**src/rtl/mem_port_arbiter_if.sv**
```systemverilog
// Bus bundle between the fetch/data requesters, the arbiter and the unified memory.
// master = arbiter side, slave = requesters plus memory.
interface mem_port_arbiter_if #(
    parameter int ADDR_W = 32,
    parameter int DATA_W = 32
);
    logic              if_req_i;
    logic [ADDR_W-1:0] if_addr_i;
    logic [DATA_W-1:0] if_rdata_o;
    logic              if_ack_o;
    logic              dm_req_i;
    logic              dm_we_i;
    logic [ADDR_W-1:0] dm_addr_i;
    logic [DATA_W-1:0] dm_wdata_i;
    logic [DATA_W-1:0] dm_rdata_o;
    logic              dm_ack_o;
    logic              mem_req_o;
    logic              mem_we_o;
    logic [ADDR_W-1:0] mem_addr_o;
    logic [DATA_W-1:0] mem_wdata_o;
    logic [DATA_W-1:0] mem_rdata_i;
    logic              mem_ready_i;
    logic              err_o;
    logic              stall_o;
    logic              busy_o;

    modport master (
        input  if_req_i, if_addr_i, dm_req_i, dm_we_i, dm_addr_i, dm_wdata_i,
               mem_rdata_i, mem_ready_i,
        output if_rdata_o, if_ack_o, dm_rdata_o, dm_ack_o, mem_req_o, mem_we_o,
               mem_addr_o, mem_wdata_o, err_o, stall_o, busy_o
    );

    modport slave (
        output if_req_i, if_addr_i, dm_req_i, dm_we_i, dm_addr_i, dm_wdata_i,
               mem_rdata_i, mem_ready_i,
        input  if_rdata_o, if_ack_o, dm_rdata_o, dm_ack_o, mem_req_o, mem_we_o,
               mem_addr_o, mem_wdata_o, err_o, stall_o, busy_o
    );
endinterface

```
**src/rtl/mem_port_arbiter.sv**
```systemverilog
// IF/MEM arbiter for a single-ported unified memory: data first, fetch starvation guard.
// Optional MEM_ARB_TIMEOUT_EN adds an error-ack after TIMEOUT cycles without mem_ready_i.
module mem_port_arbiter #(
    parameter int ADDR_W     = 32,
    parameter int DATA_W     = 32,
    parameter int STARVE_MAX = 4,
    parameter int TIMEOUT    = 16
) (
    input  logic          clk_i,
    input  logic          rst_i,
    mem_port_arbiter_if.master bus
);
    typedef enum logic [1:0] {IDLE, GNT_IF, GNT_DM} state_t;

    localparam int             SW         = $clog2(STARVE_MAX + 1);
    localparam logic [SW-1:0]  STREAK_MAX = SW'(STARVE_MAX);

    state_t            state, state_nx;
    logic [SW-1:0]     streak;
    logic              if_cand, dm_cand, grant_if, grant_dm, done, tmo_hit;
    logic [DATA_W-1:0] rd_mux;

    logic              if_ack, dm_ack, mem_req, mem_we;
    logic [ADDR_W-1:0] mem_addr;
    logic [DATA_W-1:0] mem_wdata, if_rdata, dm_rdata;

    // A requester being acked this cycle is still holding its old request: mask it.
    always_comb begin
        if_cand  = bus.if_req_i & ~if_ack;
        dm_cand  = bus.dm_req_i & ~dm_ack;
        grant_if = 1'b0;
        grant_dm = 1'b0;
        done     = 1'b0;
        state_nx = state;
        case (state)
            IDLE: begin
                if (if_cand && (!dm_cand || streak == STREAK_MAX)) begin
                    grant_if = 1'b1;
                    state_nx = GNT_IF;
                end else if (dm_cand) begin
                    grant_dm = 1'b1;
                    state_nx = GNT_DM;
                end
            end
            GNT_IF, GNT_DM: begin
                if (bus.mem_ready_i || tmo_hit) begin
                    done     = 1'b1;
                    state_nx = IDLE;
                end
            end
            default: state_nx = IDLE;
        endcase
    end

    always_ff @(posedge clk_i) begin
        if (!rst_i) begin
            state     <= IDLE;
            streak    <= '0;
            if_ack    <= 1'b0;
            dm_ack    <= 1'b0;
            mem_req   <= 1'b0;
            mem_we    <= 1'b0;
            mem_addr  <= '0;
            mem_wdata <= '0;
            if_rdata  <= '0;
            dm_rdata  <= '0;
        end else begin
            state  <= state_nx;
            if_ack <= done & (state == GNT_IF);
            dm_ack <= done & (state == GNT_DM);
            if (grant_if) begin
                mem_req   <= 1'b1;
                mem_we    <= 1'b0;
                mem_addr  <= bus.if_addr_i;
                mem_wdata <= '0;
                streak    <= '0;
            end else if (grant_dm) begin
                mem_req   <= 1'b1;
                mem_we    <= bus.dm_we_i;
                mem_addr  <= bus.dm_addr_i;
                mem_wdata <= bus.dm_wdata_i;
                // Streak only grows while fetch is actually waiting behind data.
                if (!bus.if_req_i)
                    streak <= '0;
                else if (streak != STREAK_MAX)
                    streak <= streak + 1'b1;
            end else if (done) begin
                mem_req <= 1'b0;
            end
            if (done && state == GNT_IF)
                if_rdata <= rd_mux;
            if (done && state == GNT_DM && !mem_we)
                dm_rdata <= rd_mux;
        end
    end

`ifdef MEM_ARB_TIMEOUT_EN
    localparam int            TW       = $clog2(TIMEOUT + 1);
    localparam logic [TW-1:0] TMO_LAST = TW'(TIMEOUT - 1);

    logic [TW-1:0] tmo_cnt;
    logic          err;

    // Fires on the TIMEOUT-th waiting cycle so the error ack lands TIMEOUT cycles after grant.
    assign tmo_hit = (state != IDLE) & ~bus.mem_ready_i & (tmo_cnt == TMO_LAST);
    assign rd_mux  = tmo_hit ? DATA_W'(32'hDEADBEEF) : bus.mem_rdata_i;

    always_ff @(posedge clk_i) begin
        if (!rst_i) begin
            tmo_cnt <= '0;
            err     <= 1'b0;
        end else begin
            err <= done & tmo_hit;
            if (state == IDLE)
                tmo_cnt <= '0;
            else if (!bus.mem_ready_i)
                tmo_cnt <= tmo_cnt + 1'b1;
        end
    end

    assign bus.err_o = err;
`else
    assign tmo_hit   = 1'b0;
    assign rd_mux    = bus.mem_rdata_i;
    assign bus.err_o = 1'b0;
`endif

    assign bus.if_ack_o    = if_ack;
    assign bus.dm_ack_o    = dm_ack;
    assign bus.if_rdata_o  = if_rdata;
    assign bus.dm_rdata_o  = dm_rdata;
    assign bus.mem_req_o   = mem_req;
    assign bus.mem_we_o    = mem_we;
    assign bus.mem_addr_o  = mem_addr;
    assign bus.mem_wdata_o = mem_wdata;
    assign bus.busy_o      = (state != IDLE);
    assign bus.stall_o     = (bus.if_req_i & ~if_ack) | (bus.dm_req_i & ~dm_ack);
endmodule

```
**src/flat_wrapper.sv**
```systemverilog
// flat-port wrapper written by rule: the top's interface ports become plain ports
module mem_port_arbiter_flat 
#(
    parameter int ADDR_W     = 32,
    parameter int DATA_W     = 32,
    parameter int STARVE_MAX = 4,
    parameter int TIMEOUT    = 16
)
  (clk_i, rst_i, bus_if_req_i, bus_if_addr_i, bus_dm_req_i, bus_dm_we_i, bus_dm_addr_i, bus_dm_wdata_i, bus_mem_rdata_i, bus_mem_ready_i, bus_if_rdata_o, bus_if_ack_o, bus_dm_rdata_o, bus_dm_ack_o, bus_mem_req_o, bus_mem_we_o, bus_mem_addr_o, bus_mem_wdata_o, bus_err_o, bus_stall_o, bus_busy_o);
  mem_port_arbiter_if #(.ADDR_W(ADDR_W), .DATA_W(DATA_W)) bus_i ();
  input  logic clk_i;
  input  logic rst_i;
  input wire logic [$bits(bus_i.if_req_i)-1:0] bus_if_req_i;
  input wire logic [$bits(bus_i.if_addr_i)-1:0] bus_if_addr_i;
  input wire logic [$bits(bus_i.dm_req_i)-1:0] bus_dm_req_i;
  input wire logic [$bits(bus_i.dm_we_i)-1:0] bus_dm_we_i;
  input wire logic [$bits(bus_i.dm_addr_i)-1:0] bus_dm_addr_i;
  input wire logic [$bits(bus_i.dm_wdata_i)-1:0] bus_dm_wdata_i;
  input wire logic [$bits(bus_i.mem_rdata_i)-1:0] bus_mem_rdata_i;
  input wire logic [$bits(bus_i.mem_ready_i)-1:0] bus_mem_ready_i;
  output wire logic [$bits(bus_i.if_rdata_o)-1:0] bus_if_rdata_o;
  output wire logic [$bits(bus_i.if_ack_o)-1:0] bus_if_ack_o;
  output wire logic [$bits(bus_i.dm_rdata_o)-1:0] bus_dm_rdata_o;
  output wire logic [$bits(bus_i.dm_ack_o)-1:0] bus_dm_ack_o;
  output wire logic [$bits(bus_i.mem_req_o)-1:0] bus_mem_req_o;
  output wire logic [$bits(bus_i.mem_we_o)-1:0] bus_mem_we_o;
  output wire logic [$bits(bus_i.mem_addr_o)-1:0] bus_mem_addr_o;
  output wire logic [$bits(bus_i.mem_wdata_o)-1:0] bus_mem_wdata_o;
  output wire logic [$bits(bus_i.err_o)-1:0] bus_err_o;
  output wire logic [$bits(bus_i.stall_o)-1:0] bus_stall_o;
  output wire logic [$bits(bus_i.busy_o)-1:0] bus_busy_o;
  assign bus_i.if_req_i = bus_if_req_i;
  assign bus_i.if_addr_i = bus_if_addr_i;
  assign bus_i.dm_req_i = bus_dm_req_i;
  assign bus_i.dm_we_i = bus_dm_we_i;
  assign bus_i.dm_addr_i = bus_dm_addr_i;
  assign bus_i.dm_wdata_i = bus_dm_wdata_i;
  assign bus_i.mem_rdata_i = bus_mem_rdata_i;
  assign bus_i.mem_ready_i = bus_mem_ready_i;
  assign bus_if_rdata_o = bus_i.if_rdata_o;
  assign bus_if_ack_o = bus_i.if_ack_o;
  assign bus_dm_rdata_o = bus_i.dm_rdata_o;
  assign bus_dm_ack_o = bus_i.dm_ack_o;
  assign bus_mem_req_o = bus_i.mem_req_o;
  assign bus_mem_we_o = bus_i.mem_we_o;
  assign bus_mem_addr_o = bus_i.mem_addr_o;
  assign bus_mem_wdata_o = bus_i.mem_wdata_o;
  assign bus_err_o = bus_i.err_o;
  assign bus_stall_o = bus_i.stall_o;
  assign bus_busy_o = bus_i.busy_o;
  mem_port_arbiter #(.ADDR_W(ADDR_W), .DATA_W(DATA_W), .STARVE_MAX(STARVE_MAX), .TIMEOUT(TIMEOUT)) u_core (.clk_i(clk_i), .rst_i(rst_i), .bus(bus_i));
endmodule
```
**config.mk**
```make
export PLATFORM = asap7
export DESIGN_NAME = mem_port_arbiter_flat
export DESIGN_NICKNAME = d
export VERILOG_FILES = /design/src/rtl/mem_port_arbiter_if.sv /design/src/rtl/mem_port_arbiter.sv /design/src/flat_wrapper.sv
export SDC_FILE = /design/constraint.sdc
export NUM_CORES = 1
export LEC_CHECK = 0
export BUFFER_PORTS_ARGS = -buffer_cell BUFx2_ASAP7_75t_R
export CORE_UTILIZATION = 30
export CORNER = WC
export CTS_CLUSTER_DIAMETER = 10
export DETAILED_ROUTE_END_ITERATION = 10
export HOLD_SLACK_MARGIN = 5.0
export PLACE_DENSITY = 0.55
export SLEW_MARGIN = 15
export SYNTH_ARGS = -nofsm -noshare
export SYNTH_HDL_FRONTEND = slang
export SYNTH_SLANG_ARGS = --single-unit
```
**constraint.sdc**
```tcl
# times in ps, capacitances in fF
create_clock -name clk_i -period 410 [get_ports clk_i]
set_input_delay 0 -clock clk_i [delete_from_list [all_inputs] [get_ports clk_i]]
set_output_delay 0 -clock clk_i [all_outputs]
set_load 0.5 [all_outputs]
```
Word level (Yosys, flattened, before mapping)
Index checks and enable logic that the tools add are counted.
Storage, ports and cells
  bits in registers: 137
  input port bits: 134
  output and inout bits: 135
  word-level logic and storage cells: 59
Operators by class
  add/subtract/negate cells: 1
  equality and inequality tests: 7
  multiplexer cells: 18
  bitwise operators: 8
  reduce and logical (&&, ||, !) cells: 15
Operators with widths (count)
  $mux 32: 2
  $mux 1: 10
  $mux 2: 3
  $mux 3: 2
  $and 1x1->1: 4
  $logic_and 1x1->1: 4
  $pmux 2 s2: 1
  $reduce_and 2->1: 2
  $reduce_bool 2->1: 2
  $reduce_or 2->1: 2
  $add 3x1->3 const B: 1
  $eq 3x3->1 const B: 1
  $ne 3x1->1 const B: 1
  $ne 3x3->1 const B: 1
  $not 1->1: 3
  $reduce_bool 3->1: 1
  $eq 2x1->1 const B: 1
  $eq 2x2->1 const B: 1
  $logic_not 1->1: 2
  $logic_not 2->1: 1
  $ne 2x1->1 const B: 1
  $ne 2x2->1 const B: 1
  $logic_or 1x1->1: 1
  $or 1x1->1: 1

Longest topological paths before layout
Gate-level depths: netlist of the first run.
  depth in word-level cells: 9
  mapped depth: 8
  depth with buffers taken out: 4

Worst setup path after synthesis of the first run
Ideal clock, no wire load.
  kind: register -> register
  start: reg u_core.state[0]
  end: reg u_core.mem_wdata[13] (netlist: u_core.bus.mem_wdata_o[13])
  setup time: 27.3 ps
  arrival: 374.5 ps
  data required time: 382.7 ps
  path slack: 8.1 ps
  stages on the path, launching flop included: 8
  buffers on the path: 3
  period minus slack after synthesis: 401.9 ps
  cell sequence: DFFHQNx1 AND4x2 OA31x2 BUFx6f BUFx12f OR2x2 OA211x2 BUFx3
On the way
  longest elaborated chain between the ends: 3
  elaborated cells on any way between the ends: 4
  classes of those cells: mux (2); reduce/logical (2)
RTL lines
  from (decl): line mem_port_arbiter.sv:18  | state_t state, state_nx;
  from (signal assigned): line mem_port_arbiter.sv:68  | state <= state_nx;
  $logic_not 2->1 (*): line mem_port_arbiter.sv:35  | case (state)
  $mux 1: line mem_port_arbiter.sv:35
  $reduce_or 2->1 (no source line)
  to (signal assigned): line mem_port_arbiter.sv:81  | mem_wdata <= bus.dm_wdata_i;
  to (decl): line mem_port_arbiter.sv:25  | logic [DATA_W-1:0] mem_wdata, if_rdata, dm_rdata;
Every way passes the cells marked *; elsewhere a longest branch is shown, timed or not.
A chain may end at the register's enable or synchronous reset.

Worst setup path after layout of the first run
  start: reg u_core.state[0]
  end: reg u_core.mem_wdata[21] (netlist: u_core.bus.mem_wdata_o[21])
Same word-level chain as after synthesis.

==> results of run 1 <==
## final cells by class
type	instances	area, sq um	share of cell area, %
tap	126	3.67	2.60
clock buffer	26	5.88	4.16
tie	1	0.0437	0.0309
sequential	137	39.9	28.3
timing repair buffer	740	54.5	38.5
clock inverter	5	0.423	0.299
multi-input combinational	297	30.7	21.7
inverter	141	6.18	4.37
## metal layers
metal  track usage, %  wire, um  vias to the layer above
M7                  0         0                        -
M6                  0         0                        0
M5               3.11       133                        0
M4               3.96       305                      140
M3               13.2      1210                      610
M2               14.9       905                     4328
M1                  -         -                     3475
## power groups by stage
stage	Sequential [mW]	Clock (mW)	Combinational, mW
after floorplan	0.367	0	0.104
final	0.358	0.373	0.199
after global routing	0.359	0.389	0.210
after global placement	0.368	0	0.137
after detailed placement	0.368	0	0.137
after CTS	0.358	0.379	0.165
## flip-flops by register name, indices dropped and copies added (netlist names)
signal	flops
u_core.bus.mem_req_o	1
u_core.bus.mem_addr_o	32
u_core.state	2
u_core.bus.mem_wdata_o	32
u_core.streak	3
u_core.bus.mem_we_o	1
u_core.bus.if_rdata_o	32
u_core.bus.dm_rdata_o	32
u_core.bus.dm_ack_o	1
u_core.bus.if_ack_o	1
## layout by cell type, fill, tap and decap left out, drive strengths merged, types with 11 or more instances in the layout
cell and count:
AO32 31, AO21 32, OA211 97, BUF 766
INV 146, OR2 33, NAND2 66, DFFHQN 137
OA21 11
## metrics by stage
step | worst slack [ps] | instance area [sq um] | cells
floorplan | 8.15 | 88.5 | 720
global placement | 32.5 | 102 | 989
detailed placement | 32.0 | 102 | 989
CTS | 7.57 | 123 | 1226
global route | -12.6 | 141 | 1473
finish | 2.09 | 141 | 1473
## timing repair
action | 4_1_cts | 5_1_grt
resized for setup | 0 | 4
setup endpoints to repair | 0 | 34
hold buffers | 206 | 247
hold endpoints to repair | 137 | 120
## critical path, delay by kind of cell, from the launching register on
family / cells / cell delay, ps
AO/OA/AOI/OAI: 2 / 86
buffers and inverters: 2 / 89
flip-flops: 1 / 92
AND/OR/NAND/NOR: 2 / 113
## worst paths after layout
| path | from | cells past startpoint | to | slack (ps) |
|---|---|---|---|---|
| hold reg to reg | u_core.bus.mem_addr_o[21] | 3 | u_core.bus.mem_addr_o[21] | 120 |
| setup / recovery | u_core.state[0] | 6 | u_core.bus.mem_wdata_o[21] | 2 |
| hold / removal | bus_if_addr_i[0] | 4 | u_core.bus.mem_addr_o[0] | -37 |
| setup reg to reg | u_core.state[0] | 6 | u_core.bus.mem_wdata_o[21] | 2 |
## kinds of logic (layout without fill, tap and decap cells)
family | after synthesis | count (layout) | share of synthesized area (%)
other | 1 | 1 | 0.0494
AND/OR/NAND/NOR | 118 | 118 | 11.9
buffers and inverters | 285 | 912 | 20.1
flip-flops | 137 | 137 | 45.2
AO/OA/AOI/OAI | 179 | 179 | 22.8
==> metrics, run 1 <==
Tot Pwr=0.930 mW; clk sink count=137; Clock Tree Buf Depth=2; clock skew=6.95 ps; GRT Total Usage=7.13%; Post-Synthesis Cells=~700; Max transition margin=a little under half; Slew Viols, Final=0; Starting Density=30.4%; FMAX=roughly 2.5 GHz; sequential power share=between 30% and 40%; Die X=roughly 19 um; I/O pins=269; final core utilization=48.5%; diode count=0; async set or reset register ratio after synthesis=0%; main flop type after synthesis=DFFHQNx1; net count after synthesis=approximately 850; H-tree levels=4; max_cap viols=0; Filler Cells Inserted=1,403; cell with the most instances after synthesis=INVx1; Detailed Route Iter0 Violations=162; RSZ-0062 raised after global routing=yes; area grow syn2layout=59.8%; startpoint types=register; Hold WS=-36.6 ps; P_int=roughly 0.71 mW; clock network fraction of design power=40.2%; Post-CTS Setup Bufs=0; status=finished with violations; final setup vio count=0; clk root buf=BUFx4; CTS tree=built; Hold Crit Class=in2reg; first-pass GRT wire length=3390 um; Worst setup EP type=register; DRT Pass-1 Iters=4; global route overflow=0; DRC Markers=0; Crit Path Class=reg2reg; Clk Latency, worst-skew pair=121 ps; P_sw=0.215 mW; GPL Wtd Cong=0.546; Slew @ Worst Pin=between 150 and 200 ps; Distinct cells, synth=29; Final Net Count=1,469; TritonCTS buffer count=17; Yosys reg bits=about 140; VDD IR-drop max=2.19 mV; post-synthesis sequential area ratio=45.2%; Ys Warns=1; largest net degree at the start of global routing=between 80 and 90; wire per inst=approximately 1.7 um; vias in the first global route=7,170; setup TNS=0 ps; overall via count from detail_route=8,553; port bufs=approximately 270; final hold viol count=31; Synth Cell Area=88.5 sq um; power density over the cells=6580 nW/um^2; Switching Share=23.1%; die height=roughly 19 um; crit path max fanout=38; final period utilization=99.5%; number of placement rows=63; share of layout cells above drive strength 1=68.3%; share of the synthesized area in the top cell type=a little under half; failing checks=negative hold slack; Crit-path slowest cell=DFFHQNx1; via/cell ratio=roughly 5.8; Clock Pin Slew Worst Setup and Hold Paths=approximately 23 ps; Area contributors post-synth=DFFHQNx1 (45%), OA211x2 (13%), BUFx2 (8.1%); core area=291 sq um; crit path DAT=509 ps; Comb pwr share=21.4%; routed wire length=2560 um; Final HPWL DP=1480 um; largest area contributor in the netlist=DFFHQNx1; Leakage=1940 nW; Worst Path Required=511 ps; most frequent cells after synthesis=INVx1 (140), DFFHQNx1 (137), BUFx2 (98), OA211x2 (97), NAND2x1 (66); worst-path cell chain=AND4x2 -> OA31x2 -> BUFx5 -> OR2x2 -> OA211x2 -> BUFx2; Routed Antenna Nets=0; synthesized area per cell=0.123 sq um; CP max stage delay=92 ps; Die Footprint=368 sq um; min Tclk post-route=408 ps
No activity file was read; power rests on OpenSTA's default activity.
==> run 2: changes to the inputs <==
--- a/config.mk
+++ b/config.mk
@@ -6,12 +6,12 @@
 export NUM_CORES = 1
 export LEC_CHECK = 0
 export BUFFER_PORTS_ARGS = -buffer_cell BUFx2_ASAP7_75t_R
-export CORE_UTILIZATION = 30
+export CORE_UTILIZATION = 35
 export CORNER = WC
 export CTS_CLUSTER_DIAMETER = 10
 export DETAILED_ROUTE_END_ITERATION = 10
 export HOLD_SLACK_MARGIN = 5.0
-export PLACE_DENSITY = 0.55
+export PLACE_DENSITY = 0.62
 export SLEW_MARGIN = 15
 export SYNTH_ARGS = -nofsm -noshare
 export SYNTH_HDL_FRONTEND = slang
==> run 2 against run 1 <==
The flow still finishes with violations (negative hold slack). Clock-buffer cell count decreased by 6. Critical path depth rose by 1. Hold slack improved by 0.24 ps. Global-route usage rose by 0.90 points. Die area fell by 13%. Flip-flop and latch count is the same. Sequential power hardly changed. Critical path type unchanged.
==> metrics, run 2 (synthesis gave the netlist of run 1 again) <==
status=finished with violations (unchanged); failing checks=negative hold slack (unchanged); clk sink count=137 (unchanged); crit path to=u_core.bus.mem_wdata_o[15] (was u_core.bus.mem_wdata_o[21]); crit path DAT=517 ps (was 509 ps); Clock Tree Buf Depth=2 (unchanged); power density over the cells=6230 nW/um^2 (was 6580 nW/um^2); port bufs=267 (unchanged); wire per inst=1.74 um (was 1.73 um); RSZ-0062 raised after global routing=no (was yes); Filler Cells Inserted=1,161 (was 1,403); VDD IR-drop max=2.73 mV (was 2.19 mV); Slew @ Worst Pin=126 ps (was 171 ps); final setup vio count=0 (unchanged); CTS tree=built (unchanged); clk root buf=BUFx4 (unchanged); Hold Crit Class=in2reg (unchanged); DRT Pass-1 Iters=6 (was 4); number of placement rows=58 (was 63); startpoint types=register (unchanged); Crit Path Class=reg2reg (unchanged); via/cell ratio=5.80 (was 5.81); Final HPWL DP=1430 um (was 1480 um); Clk Latency, worst-skew pair=122 ps (was 121 ps); CP startpoint=u_core.bus.dm_ack_o (was u_core.state[0]); Die Footprint=320 sq um (was 368 sq um); Leakage=1910 nW (was 1940 nW); min Tclk post-route=403 ps (was 408 ps); Detailed Route Iter0 Violations=202 (was 162); wire length on M2=911 um (was 905 um); Max transition margin=60.6% (was 46.6%); routed wire length=2550 um (was 2560 um); Worst Path Required=524 ps (was 511 ps); first-pass GRT wire length=3360 um (was 3390 um); I/O pins=269 (unchanged); hold path startpoint=bus_if_addr_i[27] (was bus_if_addr_i[0]); Die X=17.9 um (was 19.2 um); Setup WS pre-CTS=32.8 ps (was 32.0 ps); DRC Markers=0 (unchanged); area grow syn2layout=59.7% (was 59.8%); DR WL M4=260 um (was 305 um); Placed Cells=980 (was 989); GPL Wtd Cong=0.539 (was 0.546); r2r startpoint=u_core.bus.dm_ack_o (was u_core.state[0]); largest net degree at the start of global routing=73 (was 84); final hold viol count=31 (unchanged); global route overflow=0 (unchanged); max_cap viols=0 (unchanged); overall via count from detail_route=8,492 (was 8,553); Clock Pin Slew Worst Setup and Hold Paths=23 ps (about the same); H-tree levels=4 (unchanged); FMAX=2.48 GHz (was 2.45 GHz); final period utilization=98.3% (was 99.5%); R2R cell count=7 (was 6); vias in the first global route=6,981 (was 7,170); final core utilization=57.0% (was 48.5%); die height=17.9 um (was 19.2 um); diode count=0 (unchanged); M3 wire len=1240 um (was 1210 um); Starting Density=35.7% (was 30.4%); setup TNS=0 ps (unchanged); Finished Layout Cells=1,465 (was 1,473); Worst setup EP type=register (unchanged); Routed Antenna Nets=0 (unchanged); most frequent cells in the layout=BUFx2 (725), INVx1 (140), DFFHQNx1 (137) (was BUFx2 (728), INVx1 (140), DFFHQNx1 (137)); crit path max fanout=36 (was 38); GRT Total Usage=8.02% (was 7.13%); Worst Setup Slack, final=6.87 ps (was 2.09 ps); share of layout cells above drive strength 1=68.4% (was 68.3%); Slew Viols, Final=0 (unchanged); core area=248 sq um (was 291 sq um); clock skew=7.86 ps (was 6.95 ps); slack of the worst reg-to-reg path=7 ps (was 2 ps); Hold WS=-36.3 ps (was -36.6 ps); R2R Path End=u_core.bus.mem_wdata_o[15] (was u_core.bus.mem_wdata_o[21]); most common cell after layout, fill and taps aside=BUFx2 (unchanged); Final Net Count=1,470 (was 1,469); TritonCTS buffer count=17 (unchanged)
run 2: cell types whose count changed in the layout (fill, tap and decap cells not counted), sizes merged:
cell | before | now
BUF | 766 | 761
CKINVDC | 0 | 4
INV | 146 | 149
run 2: what timing repair did:
action                                 4_1_cts  5_1_grt
gates resized for setup                      0        4
hold buffers                               203      246
endpoints found under the hold margin      137      128
setup endpoints to repair                    0        8
setup buffers                                0        2
run 2: metrics by stage:
stage               area [sq um]  hold WS [ps]  power (mW)
floorplan                   88.5          5.36       0.471
global placement             102          38.2       0.505
detailed placement           102          38.6       0.504
CTS                          123         -85.7       0.850
global route                 141         -42.1       0.906
finish                       141         -36.3       0.881
run 2: where the power goes:
group,switching (mW),internal [mW],leakage (nW)
Clock,0.143,0.180,106
Combinational,0.0751,0.124,1440
Sequential,0.0100,0.347,366
Total,0.228,0.651,1910
run 2: cell type report:
type                       instances  area, sq um  share of cell area (%)
tap                              116         3.38                    2.39
clock inverter                    12         2.07                    1.47
timing repair buffer             741         54.8                    38.8
inverter                         141         6.18                    4.38
tie                                1       0.0437                  0.0310
clock buffer                      20         4.13                    2.92
sequential                       137         39.9                    28.3
multi-input combinational        297         30.7                    21.8
run 2: critical path, stage by stage (launching register included):
cell      delay [ps]
DFFHQNx1          82
BUFx2             41
AND2x2            31
OA31x2            47
OA21x2            41
BUFx6f            38
OA211x2           71
BUFx2             32
run 2: worst min-delay path by stage:
| stage | end | slack, ps | depth (start not counted) |
|---|---|---|---|
| after detailed placement | u_core.bus.mem_addr_o[2] | 39 | 2 |
| after floorplan | u_core.bus.dm_ack_o | 5 | 1 |
| after global placement | u_core.bus.mem_addr_o[26] | 38 | 2 |
| after global routing | u_core.bus.mem_addr_o[27] | -42 | 4 |
| final | u_core.bus.mem_addr_o[27] | -36 | 4 |
| after CTS | u_core.bus.mem_addr_o[31] | -86 | 2 |
run 2: routing by layer:
layer	part of all wire, %	up-vias	global-route usage [%]
M7	0	-	0
M6	0	2	0
M5	5.3	2	3.37
M4	10	163	4.32
M3	49	540	14.9
M2	36	4307	17.1
M1	-	3478	-
==> run 3: changes to the inputs <==
--- a/config.mk
+++ b/config.mk
@@ -5,6 +5,7 @@
 export SDC_FILE = /design/constraint.sdc
 export NUM_CORES = 1
 export LEC_CHECK = 0
+export ABC_AREA = 1
 export BUFFER_PORTS_ARGS = -buffer_cell BUFx2_ASAP7_75t_R
 export CORE_UTILIZATION = 35
 export CORNER = WC
==> run 3 against run 2 <==
The flow still finishes with violations (negative hold slack). Non-clock buffer count increased by 33. Critical path depth unchanged. Fmax increased by 0.72%. First-iteration DRC count decreased by 9.4%. Worst setup slack improved by 2.9 ps. Synthesized cell count increased by 5.1%. Clock-buffer cell count increased by 4. Flip-flop and latch count unchanged. Register-to-register slack improved by 3 ps. Hold slack improved by 25 ps. Combinational power increased by 7%. Critical path type unchanged. Largest cell class unchanged.
==> metrics, run 3 <==
TritonCTS buffer count=17 (unchanged); main flop type after synthesis=DFFHQNx1 (unchanged); M3 wire len=1460 um (was 1240 um); share of layout cells above drive strength 1=65.7% (was 68.4%); min Tclk post-route=400 ps (was 403 ps); Worst Setup Slack, final=9.76 ps (was 6.87 ps); failing checks=negative hold slack (unchanged); Starting Density=35.4% (was 35.7%); core area=263 sq um (was 248 sq um); R2R Path End=u_core.bus.mem_addr_o[14] (was u_core.bus.mem_wdata_o[15]); wire length on M2=982 um (was 911 um); Routed Antenna Nets=0 (unchanged); GRT Total Usage=8.63% (was 8.02%); R2R cell count=7 (unchanged); P_sw=0.242 mW (was 0.228 mW); cell with the most instances after synthesis=INVx1 (unchanged); global route overflow=0 (unchanged); Max transition margin=26.4% (was 60.6%); hold path startpoint=bus_dm_addr_i[27] (was bus_if_addr_i[27]); number of placement rows=60 (was 58); area grow syn2layout=63.0% (was 59.7%); Die Footprint=336 sq um (was 320 sq um); startpoint types=register (unchanged); first-pass GRT wire length=3800 um (was 3360 um); Final Net Count=1,569 (was 1,470); H-tree levels=4 (unchanged); crit path DAT=489 ps (was 517 ps); Setup WS pre-CTS=14.0 ps (was 32.8 ps); Hold WS=-11.0 ps (was -36.3 ps); CTS tree=built (unchanged); DRT Pass-1 Iters=4 (was 6); final setup vio count=0 (unchanged); Crit Path Class=reg2reg (unchanged); Hold Crit Class=in2reg (unchanged); worst hold path endpoint=u_core.bus.mem_addr_o[27] (unchanged); VDD IR-drop max=2.61 mV (was 2.73 mV); Die X=18.3 um (was 17.9 um); slack of the worst reg-to-reg path=10 ps (was 7 ps); async set or reset register ratio after synthesis=0% (unchanged); port bufs=267 (unchanged); most frequent cells in the layout=BUFx2 (760), INVx1 (140), DFFHQNx1 (136) (was BUFx2 (725), INVx1 (140), DFFHQNx1 (137)); wire per inst=1.92 um (was 1.74 um); DRC Markers=0 (unchanged); Clk Latency, worst-skew pair=123 ps (was 122 ps); clock network fraction of design power=39.7% (was 36.6%); power density over the cells=6210 nW/um^2 (was 6230 nW/um^2); P_int=0.699 mW (was 0.651 mW); Worst setup EP type=register (unchanged); final hold viol count=4 (was 31); FMAX=2.50 GHz (was 2.48 GHz); largest area contributor in the netlist=DFFHQNx1 (unchanged); synthesized area per cell=0.123 sq um (about the same); die height=18.3 um (was 17.9 um); Post-Synthesis Cells=757 (was 720); Storage cell area=40.0 sq um (was 39.9 sq um); post-synthesis sequential area ratio=42.9% (was 45.2%); I/O pins=269 (unchanged); crit path max fanout=24 (was 36); routed wire length=3000 um (was 2550 um); clk sink count=137 (unchanged); largest net degree at the start of global routing=69 (was 73); area occupied by multi-input gates=38.0 sq um (was 30.7 sq um); Comb pwr share=22.8% (about the same); Area contributors post-synth=DFFHQNx1 (43%), OA211x2 (8.0%), BUFx2 (7.9%) (was DFFHQNx1 (45%), OA211x2 (13%), BUFx2 (8.1%)); Final HPWL DP=1600 um (was 1430 um); share of the synthesized area in the top cell type=42.9% (was 45.2%); Hold Crit Depth=6 (was 4); most frequent cells after synthesis=INVx1 (142), DFFHQNx1 (137), BUFx2 (101), NAND2x1 (69), OA211x2 (64) (was INVx1 (140), DFFHQNx1 (137), BUFx2 (98), OA211x2 (97), NAND2x1 (66)); vias in the first global route=7,634 (was 6,981); Filler Cells Inserted=1,216 (was 1,161); max_cap viols=0 (unchanged); via/cell ratio=5.95 (was 5.80); overall via count from detail_route=9,329 (was 8,492); most common cell after layout, fill and taps aside=BUFx2 (unchanged); Detailed Route Iter0 Violations=183 (was 202); Distinct cells, synth=25 (was 29); final period utilization=97.6% (was 98.3%); Clock Tree Buf Depth=2 (unchanged); Final Instance Area=152 sq um (was 141 sq um); Synth Cell Area=93.2 sq um (was 88.5 sq um); DR WL M4=254 um (was 260 um); clock skew=8.62 ps (was 7.86 ps); Leakage=2060 nW (was 1910 nW); status=finished with violations (unchanged); net count after synthesis=891 (was 854); sequential power share=37.4% (was 40.6%); dpl cell area=110 sq um (was 102 sq um); Slew Viols, Final=0 (unchanged); Clock Pin Slew Worst Setup and Hold Paths=23 ps (about the same); Ys Warns=1 (unchanged); clk root buf=BUFx4 (unchanged); Switching Share=25.7% (was 25.9%); GPL Wtd Cong=0.535 (was 0.539); Slew @ Worst Pin=236 ps (was 126 ps); diode count=0 (unchanged); r2r startpoint=u_core.streak[0] (was u_core.bus.dm_ack_o); Tot Pwr=0.943 mW (was 0.881 mW); Yosys reg bits=137 (unchanged); Worst Path Required=499 ps (was 524 ps)
-- run 3: cell count changes after synthesis, moves of 32 or more --
cell	previous run	this run
OR2x2	33	1
AND2x2	4	37
OA211x2	97	64
AOI21x1	2	40
BUFx3	43	5
AOI22x1	0	32
-- run 3: cell families (layout without fill, tap and decap cells) --
| logic type | after synthesis | in the layout | share of synthesized area [%] |
|---|---|---|---|
| other | 1 | 1 | 0.0469 |
| AND/OR/NAND/NOR | 187 | 187 | 18.5 |
| AO/OA/AOI/OAI | 174 | 174 | 22.3 |
| buffers and inverters | 258 | 948 | 16.3 |
| flip-flops | 137 | 137 | 42.9 |
-- run 3: through the flow --
step / setup TNS (ps) / std cells / util [%]
finish: 0 / 1567 / 57.7
global route: -5.92 / 1567 / 57.7
CTS: 0 / 1304 / 50.3
detailed placement: 0 / 1055 / 41.8
global placement: 0 / 1055 / 41.8
floorplan: 0 / 757 / -
-- run 3: repair_timing --
item	in CTS	in global routing
hold buffers	218	262
endpoints found under the setup margin	0	45
setup buffers	0	1
resized for setup	0	4
endpoints found under the hold margin	135	125
-- run 3: worst max-delay path by stage --
stage	slack [ps]	from	to	cells after the start
final	10	u_core.streak[0]	u_core.bus.mem_addr_o[14]	7
after global routing	-3	u_core.streak[0]	u_core.bus.mem_addr_o[14]	7
after CTS	7	u_core.state[1]	u_core.bus.dm_rdata_o[19]	7
after detailed placement	14	u_core.streak[1]	u_core.bus.mem_addr_o[16]	7
after global placement	20	u_core.streak[1]	u_core.bus.mem_addr_o[20]	7
after floorplan	22	u_core.state[1]	u_core.bus.dm_rdata_o[13]	7
-- run 3: metal layers --
metal,up-vias,share of wire [%],GRT usage [%]
M3,612,49,16.3
M7,-,0,0
M2,4740,33,18.6
M4,255,8.5,3.24
M5,0,10,4.37
M1,3722,-,-
M6,0,0,0
-- run 3: power by group through the flow --
| stage | combinational [mW] | sequential, mW | clock, mW |
|---|---|---|---|
| after CTS | 0.175 | 0.353 | 0.379 |
| after floorplan | 0.102 | 0.362 | 0 |
| after detailed placement | 0.147 | 0.363 | 0 |
| final | 0.215 | 0.353 | 0.375 |
| after global routing | 0.225 | 0.354 | 0.389 |
| after global placement | 0.147 | 0.363 | 0 |
-- run 3: critical path: stages (launching register included) --
cell,delay [ps]
DFFHQNx1,85
NAND2x1,34
NOR2x1,33
AOI211x1,38
BUFx6f,55
BUFx10,62
AOI22x1,25
AOI21x1,29
-- run 3: layout make-up --
| class | instances | area share, % |
|---|---|---|
| Clock buffer | 24 | 3.69 |
| Multi-Input combinational cell | 361 | 25.0 |
| Clock inverter | 7 | 0.739 |
| Tie cell | 1 | 0.0288 |
| Tap cell | 120 | 2.30 |
| Timing Repair Buffer | 774 | 37.8 |
| Inverter | 143 | 4.15 |
| Sequential cell | 137 | 26.3 |
